<file path="src/rtl/uart_pkg.sv">
// Shared definitions for the UART line engines: FSM state encoding,
// oversampling constants and frame-format helpers.
package uart_pkg;

  typedef enum logic [2:0] {
    IDLE,
    START,
    DATA,
    PARITY,
    STOP,
    BREAK
  } state_t;

  localparam int OVERSAMPLE = 16;

  localparam logic [3:0] SAMPLE_A = 4'd7;
  localparam logic [3:0] SAMPLE_B = 4'd8;
  localparam logic [3:0] SAMPLE_C = 4'd9;

  // Length code 0..3 selects 6..9 data bits.
  function automatic logic [3:0] length_to_bits(input logic [1:0] code);
    return 4'd6 + {2'b00, code};
  endfunction

endpackage

</file>
<file path="src/rtl/uart_os_tick.sv">
// Oversample prescaler: one-clock tick every i_clk_div+1 clocks,
// restarted from zero while i_clr is high.
module uart_os_tick (
  input  logic        i_clk,
  input  logic        i_rst,
  input  logic        i_clr,
  input  logic [15:0] i_clk_div,
  output logic        o_tick
);

  logic [15:0] cnt;

  assign o_tick = (cnt == i_clk_div) && !i_clr;

  always_ff @(posedge i_clk) begin
    if (i_rst || i_clr) begin
      cnt <= '0;
    end else if (cnt == i_clk_div) begin
      cnt <= '0;
    end else begin
      cnt <= cnt + 16'd1;
    end
  end

endmodule

</file>
<file path="src/rtl/uart_rx.sv">
// UART receive engine: 16x oversampled, 2-of-3 majority per bit, runtime
// frame format (6-9 data bits, optional parity, 1/2 stop bits).
module uart_rx #(
  parameter int OVERSAMPLE = 16
) (
  input  logic        i_clk,
  input  logic        i_rst,
  input  logic [15:0] i_clk_div,
  input  logic        i_rxen,
  input  logic [1:0]  i_length,
  input  logic        i_stop2,
  input  logic        i_parity,
  input  logic        i_odd,
  input  logic        i_rx,
  output logic [8:0]  o_data,
  output logic        o_valid,
  output logic        o_parity_err,
  output logic        o_frame_err,
  output logic        o_busy
);
  import uart_pkg::*;

  localparam logic [3:0] TC_LAST = 4'(OVERSAMPLE - 1);

  state_t      state_q, state_d;
  logic        rx_meta, rx_s, rx_d;
  logic [3:0]  nbits_q;
  logic        stop2_q, parity_q, odd_q;
  logic [15:0] div_q;
  logic        tick;
  logic [3:0]  tc;
  logic        s7, s8;
  logic [8:0]  shreg;
  logic [3:0]  bitcnt;
  logic        stopcnt;
  logic        perr, ferr;
  logic        fall, decide, boundary, bit_maj, last_data, last_stop, strobe;

  // Bits arrive LSB-first into the top of shreg; shift down to LSB-align.
  function automatic logic [8:0] align(input logic [8:0] sh, input logic [3:0] n);
    return sh >> (4'd9 - n);
  endfunction

  uart_os_tick u_tick (
    .i_clk     (i_clk),
    .i_rst     (i_rst),
    .i_clr     (state_q == IDLE),
    .i_clk_div (div_q),
    .o_tick    (tick)
  );

  assign fall      = rx_d & ~rx_s;
  assign decide    = tick && (tc == SAMPLE_C);
  assign boundary  = tick && (tc == TC_LAST);
  assign bit_maj   = (s7 & s8) | (s7 & rx_s) | (s8 & rx_s);
  assign last_data = (bitcnt == nbits_q - 4'd1);
  assign last_stop = (stopcnt == stop2_q);
  assign strobe    = i_rxen && (state_q == STOP) && decide && last_stop;
  assign o_busy    = (state_q != IDLE);

  always_comb begin
    state_d = state_q;
    if (!i_rxen) begin
      state_d = IDLE;
    end else begin
      case (state_q)
        IDLE:   if (fall) state_d = START;
        START:  if (decide && bit_maj) state_d = IDLE;
                else if (boundary) state_d = DATA;
        DATA:   if (boundary && last_data) state_d = parity_q ? PARITY : STOP;
        PARITY: if (boundary) state_d = STOP;
        // Leave on the decision, not the boundary, so a fast transmitter's
        // next start edge is caught in the second half of the stop bit.
        STOP:   if (decide && last_stop) state_d = (ferr | ~bit_maj) ? BREAK : IDLE;
        BREAK:  if (rx_s) state_d = IDLE;
        default: state_d = IDLE;
      endcase
    end
  end

  always_ff @(posedge i_clk) begin
    if (i_rst) begin
      state_q      <= IDLE;
      rx_meta      <= 1'b1;
      rx_s         <= 1'b1;
      rx_d         <= 1'b1;
      nbits_q      <= 4'd8;
      stop2_q      <= 1'b0;
      parity_q     <= 1'b0;
      odd_q        <= 1'b0;
      div_q        <= '0;
      tc           <= '0;
      s7           <= 1'b1;
      s8           <= 1'b1;
      shreg        <= '0;
      bitcnt       <= '0;
      stopcnt      <= 1'b0;
      perr         <= 1'b0;
      ferr         <= 1'b0;
      o_data       <= '0;
      o_valid      <= 1'b0;
      o_parity_err <= 1'b0;
      o_frame_err  <= 1'b0;
    end else begin
      rx_meta <= i_rx;
      rx_s    <= rx_meta;
      rx_d    <= rx_s;
      state_q <= state_d;
      o_valid <= strobe;

      if (state_q == IDLE) tc <= '0;
      else if (tick)       tc <= (tc == TC_LAST) ? 4'd0 : tc + 4'd1;

      if (tick && tc == SAMPLE_A) s7 <= rx_s;
      if (tick && tc == SAMPLE_B) s8 <= rx_s;

      if (!i_rxen) begin
        shreg <= '0;
      end else if (state_q == IDLE && fall) begin
        nbits_q  <= length_to_bits(i_length);
        stop2_q  <= i_stop2;
        parity_q <= i_parity;
        odd_q    <= i_odd;
        div_q    <= i_clk_div;
        shreg    <= '0;
        bitcnt   <= '0;
        stopcnt  <= 1'b0;
        perr     <= 1'b0;
        ferr     <= 1'b0;
      end else begin
        if (state_q == DATA && decide)   shreg   <= {bit_maj, shreg[8:1]};
        if (state_q == DATA && boundary) bitcnt  <= bitcnt + 4'd1;
        if (state_q == PARITY && decide) perr    <= bit_maj ^ (^align(shreg, nbits_q)) ^ odd_q;
        if (state_q == STOP && decide)   ferr    <= ferr | ~bit_maj;
        if (state_q == STOP && boundary) stopcnt <= 1'b1;
        if (strobe) begin
          o_data       <= align(shreg, nbits_q);
          o_parity_err <= perr;
          o_frame_err  <= ferr | ~bit_maj;
        end
      end
    end
  end

endmodule

</file>
<file path="config.mk">
export PLATFORM = ihp-sg13g2
export DESIGN_NAME = uart_rx
export DESIGN_NICKNAME = d
export VERILOG_FILES = /design/src/rtl/uart_pkg.sv /design/src/rtl/uart_os_tick.sv /design/src/rtl/uart_rx.sv
export SDC_FILE = /design/constraint.sdc
export NUM_CORES = 1
export LEC_CHECK = 0
export ABC_AREA = 0
export BUFFER_PORTS_ARGS = -buffer_cell sg13g2_buf_2
export CAP_MARGIN = 20
export CELL_PAD_IN_SITES_DETAIL_PLACEMENT = 0
export CELL_PAD_IN_SITES_GLOBAL_PLACEMENT = 1
export CORE_ASPECT_RATIO = 2
export CORE_MARGIN = 22
export CORE_UTILIZATION = 38
export CTS_CLUSTER_DIAMETER = 60
export CTS_CLUSTER_SIZE = 6
export DETAILED_ROUTE_END_ITERATION = 7
export PLACE_DENSITY_LB_ADDON = 0.12
export SLEW_MARGIN = 25
export SYNTH_ARGS = -nofsm -noshare
export SYNTH_HDL_FRONTEND = slang
export SYNTH_SLANG_ARGS = --single-unit
</file>
<file path="constraint.sdc">
create_clock -name i_clk -period 3.3 [get_ports i_clk]
set_input_delay 0.495 -clock i_clk [delete_from_list [all_inputs] [get_ports i_clk]]
set_output_delay 0.495 -clock i_clk [all_outputs]
set_load 0.1 [all_outputs]
</file>
==> run summary, run 1 <==
Status: finished, violations left
Antenna Diode Count: 0
Max_cap viols: 0
CTS root buf: buf_8
Max-slew violation count: 0
WP data required: 3470 ps
DRC violations left: 0
Clk Latency, worst-skew pair: 300 ps
Ranking of synthesized cells by area: dfrbpq_1 (50%), nand2_1 (7.0%), xnor2_1 (5.6%)
CP max stage cell: nand4_1
Vias per cell: 5.64
Crit path capture type: flop
Failing checks: max-fanout violations
Synth top area share: 49.5%
Post-synthesis sequential area ratio: 49.5%
P&R area growth vs syn: 19.6%
Post-route cell area: 0.00923 mm²
Max Buffers Root-to-Sink: 2
Initial core utilization: 38.4%
IO buf count: 37
Die area: 0.0355 mm²
Max-fanout violation count: 1
Leakage power: 0.712 µW
Number of library cell types mapped by synthesis: 34
RSZ-0062 raised after global routing: false
DIE WIDTH: 145 µm
Crit path cell chain: xnor2_1, nand4_1, nor4_2, nand4_1, buf_1, buf_1, mux2_1, nor2b_1
Hold_buf cts: 0
Maximum clock rate: 525 MHz
Avg Inst Size Synth: 16.2 µm²
Area leader, netlist: dfrbpq_1
Well Taps: 0
Setup CP Type: flop to flop
I/O pins: 38
Number of global-route vias before repair: 3,349
Clk slew on worst S/H paths: 30 ps
Clk sinks: 78
Core ar.: 0.0201 mm²
Min Hold Slack: 279 ps
Drt pass-1 iters: 4
Placer Congestion: 0.504
Fill count: 1,243
Post-synthesis cell count: 475
Routed length per instance: 25.5 µm
YS warnings: 1
Die Height: 245 µm
HP Class: flop to flop
Vias: 3,377
Place WS: 1380 ps
Period utilization: 57.7%
Setup TNS: 0 ps
Final Hold Fails: 0
Most used DFF post-synth: dfrbpq_1
Post-synthesis register bit count: 78
Least-Margin Pin Slew: 425 ps
Final ANT Viol Nets: 0
Post-CTS setup buffers: 0
Max incr delay on CP: 350 ps
CP Data Arrival Time: 2080 ps
Max Clock Skew: 7.60 ps
Max H-tree Level: 4
Hpwl dp: 12,400 µm
CP startpoint kind: flop
Total wire length: 15,300 µm
Pwr dens: 259 mW/mm²
# rows: 53
Hold path cells: 1
Layout cell share with drive strength beyond 1: 9.85%
Initial DRC count: 166
Post-synthesis instance area: 0.00771 mm²
First-pass GRT wire length: 23,600 µm
Final setup viols: 0
Total global-route track usage: 6.14%
Peak supply drop: 15,100 µV
Post-DP Area: 0.00847 mm²
Most frequent cells in the layout: dfrbpq_1 (78), tiehi (78), nand2_1 (74)
Largest net degree at the start of global routing: 17
Number of gates resized after CTS: 0
Power Total: 2390 µW
Slew HR: 83.1%
CTS tree: built
Final nets: 624
Initial antenna violation count: 0
Min cycle time layout: 1900 ps
R2R cell count: 8
Total gr overflow: 0
CP Max Fanout: 8
Setup ws final: 1400 ps
Inserted Clock Buffers: 17
-- path summary, 6_finish.rpt --
| kind | from | to | slack, ps |
|---|---|---|---|
| setup / recovery | u_tick.cnt[11] | o_parity_err | 1400 |
| hold / removal | rx_meta | rx_s | 280 |
| setup reg to reg | u_tick.cnt[11] | o_parity_err | 1400 |
| hold reg to reg | rx_meta | rx_s | 280 |
-- report_power, final --
part / switching (µW) / internal (µW) / total, µW
logic: 43.5 / 23.8 / 67.4
registers: 4.26 / 1280 / 1290
clock network: 314 / 726 / 1040
-- logic make-up (layout without fill, tap and decap cells) --
kind of cell    Yosys count  after routing  share of synthesized area [%]
simple gates            221            221                           24.7
flops                    78             78                           49.5
compound gates           67             67                           8.44
buf+inv                  48             95                           5.18
xor+xnor                 44             44                           8.28
mux                      16             16                           3.76
other cells               1             78                         0.0941
-- per-stage QoR --
| step | cells | util, % |
|---|---|---|
| 4_1_cts | 599 | 45.9 |
| 3_5_place_dp | 580 | 42.1 |
| 3_3_place_gp | 580 | 42.1 |
| 2_1_floorplan | 552 | - |
| 5_1_grt | 599 | 45.9 |
| 6_report | 599 | 45.9 |
-- flip-flops by register name (all words and copies together), names as in the netlist, 3 cells and up --
signal      flops
div_q          16
u_tick.cnt     16
o_data          9
shreg           9
bitcnt          4
tc              4
nbits_q         3
state_q         3
-- worst max-delay path: cells and delay by family, from the launching register on --
kind / cells / cell delay [ps]
xor gates and xnor gates: 1 / 170
muxes: 1 / 160
buffers and inverters: 2 / 380
DFF: 1 / 240
and+or+nand+nor: 4 / 830
-- layer usage --
metal	track usage (%)	vias to the layer above	wire, µm
Metal5	0	-	12
Metal4	0.375	6	711
Metal3	6.89	87	4950
Metal2	18.9	1477	9630
Metal1	-	1807	-
-- area by class of cell --
cell class	count	area, µm²	area share (%)
Clock buffer	17	749	8.12
Clock inverter	2	10.9	0.118
Inverter	14	76.2	0.826
Multi-Input combinational cell	348	3490	37.8
Sequential cell	78	3820	41.4
Tie cell	78	566	6.14
Timing Repair Buffer	62	517	5.60
-- Yosys cell counts, types with 2 or more instances --
master / number
a221oi_1: 2
nor2b_1: 13
nand2_1: 74
xor2_1: 14
nand3_1: 12
nor4_1: 2
nor4_2: 2
a21oi_1: 45
buf_1: 19
and4_1: 3
buf_2: 11
a22oi_1: 9
nand3b_1: 3
dfrbpq_1: 78
nand4_1: 11
or2_1: 12
a21o_1: 3
o21ai_1: 7
nand2b_1: 10
and3_1: 6
nor2_1: 49
nor3_1: 9
mux2_1: 16
and2_1: 9
inv_1: 14
xnor2_1: 30
buf_8: 3
or3_1: 3
(Power assumes the default switching activity.)
==> run 2: changes to the inputs <==
--- a/config.mk
+++ b/config.mk
@@ -5,7 +5,7 @@
 export SDC_FILE = /design/constraint.sdc
 export NUM_CORES = 1
 export LEC_CHECK = 0
-export ABC_AREA = 0
+export ABC_AREA = 1
 export BUFFER_PORTS_ARGS = -buffer_cell sg13g2_buf_2
 export CAP_MARGIN = 20
 export CELL_PAD_IN_SITES_DETAIL_PLACEMENT = 0
==> constraint.sdc (replaced) <==
create_clock -name i_clk -period 2 [get_ports i_clk]
set_input_delay 0.3 -clock i_clk [delete_from_list [all_inputs] [get_ports i_clk]]
set_output_delay 0.3 -clock i_clk [all_outputs]
set_load 0.1 [all_outputs]
==> run 2 against run 1 <==
  * The flow still finishes with violations (max-fanout violations)
  * Clock power increased by 64%
  * Largest power group unchanged
  * Wire length decreased by 6.6%
  * Global-route usage decreased by 0.14 points
  * Worst setup slack got worse by 1200 ps
==> run summary, run 2 <==
Status: finished, violations left
Failing checks: max-fanout violations
Post-CTS setup buffers: 0 (unchanged)
Crit path cell chain: xnor2_1, nand2_2, nor2_2, nand2_2, nor3_2, nand2_2, nor2_2, nand3_1, buf_1, nor2b_1, nor3_1
Vias per cell: 5.31 (-5.8%)
Top flop regs: div_q x16, u_tick.cnt x16
IO buf count: 37 (unchanged)
Place WS: 174 ps (-1200 ps)
Max-fanout violation count: 1 (unchanged)
Setup CP Type: flop to flop
Largest net degree at the start of global routing: 17 (unchanged)
Finished Core Util: 47.5% (+1.6 points)
Ranking of synthesized cells by area: dfrbpq_1 (51%), o21ai_1 (6.0%), xnor2_1 (5.8%)
Avg Inst Size Synth: 15.1 µm² (-7.3%)
CP max stage cell: nand3_1
Maximum clock rate: 548 MHz (+4.2%)
Max Clock Skew: 7.92 ps (+0.315 ps)
Hold_buf cts: 0 (unchanged)
Inserted Clock Buffers: 17 (unchanged)
Number of gates resized after CTS: 0 (unchanged)
Clk sinks: 78 (unchanged)
WP data required: 2160 ps (-1310 ps)
Leakage power: 0.674 µW (-5.4%)
Well Taps: 0 (unchanged)
CP Data Arrival Time: 1990 ps (-90 ps)
Initial antenna violation count: 0 (unchanged)
DRC violations left: 0 (unchanged)
CP Max Fanout: 8 (unchanged)
Antenna Diode Count: 0 (unchanged)
DIE WIDTH: 143 µm (-0.92%)
Final setup viols: 0 (unchanged)
Total wire length: 14,300 µm (-6.6%)
Setup TNS: 0 ps (unchanged)
Period utilization: 91.3% (+34 points)
Total gr overflow: 0 (unchanged)
CP startpoint kind: flop
Vias: 3,410 (+0.98%)
Post-synthesis sequential area ratio: 50.9% (+1.3 points)
Max Buffers Root-to-Sink: 2 (unchanged)
HP Class: input port to flop
RSZ-0062 raised after global routing: false
YS warnings: 1 (unchanged)
Max-slew violation count: 0 (unchanged)
Min cycle time layout: 1830 ps (-77.2 ps)
Synth top area share: 50.9% (+1.3 points)
Max H-tree Level: 4 (unchanged)
Final nets: 667 (+6.9%)
Final ANT Viol Nets: 0 (unchanged)
Initial core utilization: 38.6% (+0.27 points)
CTS root buf: buf_8
Pwr dens: 447 mW/mm² (+73%)
Total global-route track usage: 6.00% (-0.14 points)
Most frequent cells in the layout: dfrbpq_1 (78), tiehi (78), inv_1 (74)
P&R area growth vs syn: 22.9%
Most frequent cell after synthesis: dfrbpq_1
Post-synthesis instance area: 0.00751 mm² (-2.6%)
Most used DFF post-synth: dfrbpq_1
Bufs and invs on worst path: 1 (-1)
Post-synthesis cell count: 499 (+5.1%)
Number of library cell types mapped by synthesis: 27 (-21%)
Post-synthesis register bit count: 78 (unchanged)
Most used cell along the critical path: nand2_2
Least-Margin Pin Slew: 282 ps (-142 ps)
First-pass GRT wire length: 22,100 µm (-6.5%)
Area leader, netlist: dfrbpq_1
Number of global-route vias before repair: 3,426 (+2.3%)
Placer Congestion: 0.493 (-2.3%)
Die Height: 243 µm (-1.1%)
CTS tree: built
Routed length per instance: 22.3 µm (-13%)
Crit path capture type: flop
R2r setup slk: 170 ps (-1220 ps)
Core ar.: 0.0194 mm² (-3.3%)
Hpwl dp: 11,800 µm (-4.7%)
Initial DRC count: 168 (+1.2%)
Final Hold Fails: 0 (unchanged)
I/O pins: 38 (unchanged)
Clk Latency, worst-skew pair: 300 ps (about the same)
Setup ws final: 174 ps (-1220 ps)
Crit path max-delay family: simple AND/OR/NAND/NOR gates
Ranking of synthesized cells by instance count: dfrbpq_1 (78), inv_1 (72), o21ai_1 (50)
Slew HR: 88.7% (+5.7 points)
Clk slew on worst S/H paths: 30 ps (about the same)
Max incr delay on CP: 230 ps (-120 ps)
# rows: 52 (-1.9%)
Min Hold Slack: 163 ps (-116 ps)
Layout cell share with drive strength beyond 1: 14.2% (+4.3 points)
Drt pass-1 iters: 4 (unchanged)
Max_cap viols: 0 (unchanged)
Die area: 0.0348 mm² (-2.0%)
Peak supply drop: 8290 µV (-45%)
run 2: changes by cell type after synthesis, moves of 12 or more:
cell	before	now
nor3_1	9	28
nand2_2	0	14
nand2_1	74	45
inv_1	14	72
mux2_1	16	0
xor2_1	14	2
o21ai_1	7	50
or2_1	12	0
run 2: routing by layer:
metal	wire length, µm	global-route usage (%)	share of wire (%)
Metal5	0	0	0
Metal3	4830	7.23	34
Metal2	8920	17.7	62
Metal4	544	0.335	3.8
run 2: worst register-to-register path: stages (launching register included):
cell and delay, ps:
dfrbpq_1 200, xnor2_1 220, nand2_2 100, nor2_2 60, nand2_2 90, nor3_2 190
nand2_2 110, nor2_2 130, nand3_1 230, buf_1 190, nor2b_1 100, nor3_1 80
run 2: kinds of logic after synthesis:
| family | synth area share [%] |
|---|---|
| xor gates and xnor gates | 6.18 |
| AOI/OAI and AO/OA | 13.1 |
| other | 0.0966 |
| and+or+nand+nor | 22.8 |
| buffers and inverters | 6.96 |
| DFF | 50.9 |
run 2: worst paths after layout:
kind / startpoint / endpoint / cells after the start
worst min-delay path: i_rx / rx_meta / 2
worst min register to register: rx_meta / rx_s / 1
worst max register to register: u_tick.cnt[15] / o_data[1] / 11
worst max-delay path: u_tick.cnt[15] / o_data[1] / 11
run 2: layout make-up:
| class | count | area, µm² |
|---|---|---|
| timing repair buffer | 63 | 524 |
| clock buffer | 17 | 749 |
| inverter | 73 | 399 |
| clock inverter | 2 | 10.9 |
| fill | 1204 | 10200 |
| tie | 78 | 566 |
| sequential | 78 | 3820 |
| multi-input combinational | 331 | 3160 |
run 2: power by group:
group	total, µW	internal (µW)	switching, µW
Combinational	263	86.3	177
Clock	1710	1200	507
Sequential	2160	2140	19.2
Total	4130	3430	703
run 2: stage by stage:
| stage | std cells | total power [µW] | area [µm²] |
|---|---|---|---|
| CTS | 642 | 4170 | 9230 |
| global placement | 623 | 2440 | 8470 |
| detailed placement | 623 | 2440 | 8470 |
| global route | 642 | 4260 | 9230 |
| finish | 642 | 4130 | 9230 |
| floorplan | 576 | 2370 | 8070 |
==> run 3: changes to the inputs <==
--- a/config.mk
+++ b/config.mk
@@ -13,6 +13,7 @@
 export CORE_ASPECT_RATIO = 2
 export CORE_MARGIN = 22
 export CORE_UTILIZATION = 38
+export CTS_BUF_LIST = sg13g2_buf_4
 export CTS_CLUSTER_DIAMETER = 60
 export CTS_CLUSTER_SIZE = 6
 export DETAILED_ROUTE_END_ITERATION = 7
==> constraint.sdc (replaced) <==
create_clock -name i_clk -period 2 [get_ports i_clk]
set_input_delay 0.3 -clock i_clk [delete_from_list [all_inputs] [get_ports i_clk]]
set_output_delay 0.3 -clock i_clk [all_outputs]
set_load 0.005 [all_outputs]
==> run 3 against run 2 <==
  * Clock skew shrank 2.0 ps
  * Die area stayed put
  * The run still ends with max-fanout violations unresolved
  * Cell count unchanged
  * Highest routed layer unchanged
  * Via count shrank 0.73%
  * Non-clock buffer count unchanged
==> run summary, run 3 (synthesis gave the netlist of run 2 again) <==
# rows: 52 (unchanged)
DRC violations left: 0 (unchanged)
DIE WIDTH: 143 µm (unchanged)
Post-route cell area: 0.00873 mm² (-5.4%)
Largest net degree at the start of global routing: 17 (unchanged)
Number of gates resized after CTS: 0 (unchanged)
Max Clock Skew: 5.95 ps (-1.96 ps)
Max H-tree Level: 4 (unchanged)
Max Buffers Root-to-Sink: 2 (unchanged)
Hold_buf cts: 0 (unchanged)
WL Metal3: 4780 µm (-0.93%)
Max-fanout violation count: 1 (unchanged)
Total global-route track usage: 5.99% (-0.0088 points)
Setup TNS: 0 ps (unchanged)
Total wire length: 14,200 µm (-0.78%)
Clk slew on worst S/H paths: 40 ps (about the same)
Metal2 Wirelength: 8290 µm (-7.1%)
Crit path capture type: flop
Inst Count DP: 623 (unchanged)
Die area: 0.0348 mm² (unchanged)
Placer Congestion: 0.493 (unchanged)
Antenna Diode Count: 0 (unchanged)
RSZ-0062 raised after global routing: false
Drt pass-1 iters: 4 (unchanged)
Non-filler instance count after layout: 642 (unchanged)
Layout cell share with drive strength beyond 1: 14.2% (unchanged)
CP startpoint kind: flop
Peak supply drop: 4450 µV (-46%)
Post-DP Area: 0.00847 mm² (unchanged)
Clk sinks: 78 (unchanged)
Core ar.: 0.0194 mm² (unchanged)
Inserted Clock Buffers: 17 (unchanged)
Top flop regs: div_q x16, u_tick.cnt x16
Vias: 3,385 (-0.73%)
Min cycle time layout: 1790 ps (-36.1 ps)
CTS tree: built
Failing checks: max-fanout violations
Most frequent cells in the layout: dfrbpq_1 (78), tiehi (78), inv_1 (74)
Vias per cell: 5.27 (-0.73%)
Initial DRC count: 150 (-11%)
Max_cap viols: 0 (unchanged)
Initial antenna violation count: 0 (unchanged)
CP Data Arrival Time: 1950 ps (-40 ps)
Initial core utilization: 38.6% (unchanged)
Max-slew violation count: 0 (unchanged)
Final setup viols: 0 (unchanged)
Setup CP Type: flop to flop
CTS root buf: buf_4
P&R area growth vs syn: 16.2%
Final Hold Fails: 0 (unchanged)
IO buf count: 37 (unchanged)
WP data required: 2160 ps (about the same)
Leakage power: 0.688 µW (+2.1%)
Final nets: 667 (unchanged)
Well Taps: 0 (unchanged)
Final ANT Viol Nets: 0 (unchanged)
Period utilization: 89.5% (-1.8 points)
Maximum clock rate: 559 MHz (+2.0%)
WL Metal4: 1110 µm (+100%)
Slew HR: 88.9% (+0.13 points)
Total gr overflow: 0 (unchanged)
Post-CTS setup buffers: 0 (unchanged)
HP Class: input port to flop
Min Hold Slack: 167 ps (+3.66 ps)
Pwr dens: 351 mW/mm² (-22%)
Routed length per instance: 22.1 µm (-0.78%)
Status: finished, violations left
Finished Core Util: 44.9% (-2.6 points)
Die Height: 243 µm (unchanged)
Number of global-route vias before repair: 3,430 (+0.12%)
Hpwl dp: 11,800 µm (unchanged)
Least-Margin Pin Slew: 279 ps (-3.28 ps)
CP Max Fanout: 8 (unchanged)
Clk Latency, worst-skew pair: 290 ps (about the same)
I/O pins: 38 (unchanged)
First-pass GRT wire length: 22,000 µm (-0.26%)
run 3: cell types whose count changed in the layout (fill, tap and decap cells not counted):
cell    change
buf_16     -16
buf_4      +17
buf_8       -1
run 3: per-stage QoR:
| step | power (µW) | setup slack (ps) |
|---|---|---|
| after global placement | 2420 | 240 |
| after detailed placement | 2420 | 174 |
| after global routing | 3180 | 2.13 |
| after CTS | 3090 | 156 |
| final | 3060 | 210 |
| after floorplan | 2340 | 621 |
run 3: power by group:
group	switching [µW]	internal, µW	total, µW
combinational	155	86.0	241
clock	353	312	665
sequential	19.3	2130	2150
total	527	2530	3060
run 3: path summary, 6_finish.rpt:
check / start / to / slack (ps) / depth (start not counted)
max: u_tick.cnt[13] / o_data[1] / 210 / 11
min: i_clk_div[11] / div_q[11] / 170 / 3
max reg2reg: u_tick.cnt[13] / o_data[1] / 210 / 11
min reg2reg: rx_meta / rx_s / 270 / 1
run 3: layout make-up:
type / count / area (µm²)
fillers: 1238 / 10700
flip-flops and latches: 78 / 3820
multi-input cells: 331 / 3160
tie cells: 78 / 566
repair buffers: 63 / 524
inverters: 73 / 399
clock buffers: 17 / 247
clock inverters: 2 / 10.9
run 3: metal layers:
metal	share of wire (%)	global-route usage [%]	vias up
Metal5	0	0	-
Metal4	7.8	0.536	0
Metal3	34	7.18	86
Metal2	58	17.5	1419
Metal1	-	-	1880
run 3: critical path, stage by stage, from the launching register on:
cell	delay (ps)
dfrbpq_1	220
xnor2_1	110
nand2_1	130
nor2_2	80
nand2_2	90
nor3_2	190
nand2_2	110
nor2_2	120
nand3_1	230
buf_1	190
nor2b_1	100
nor3_1	80
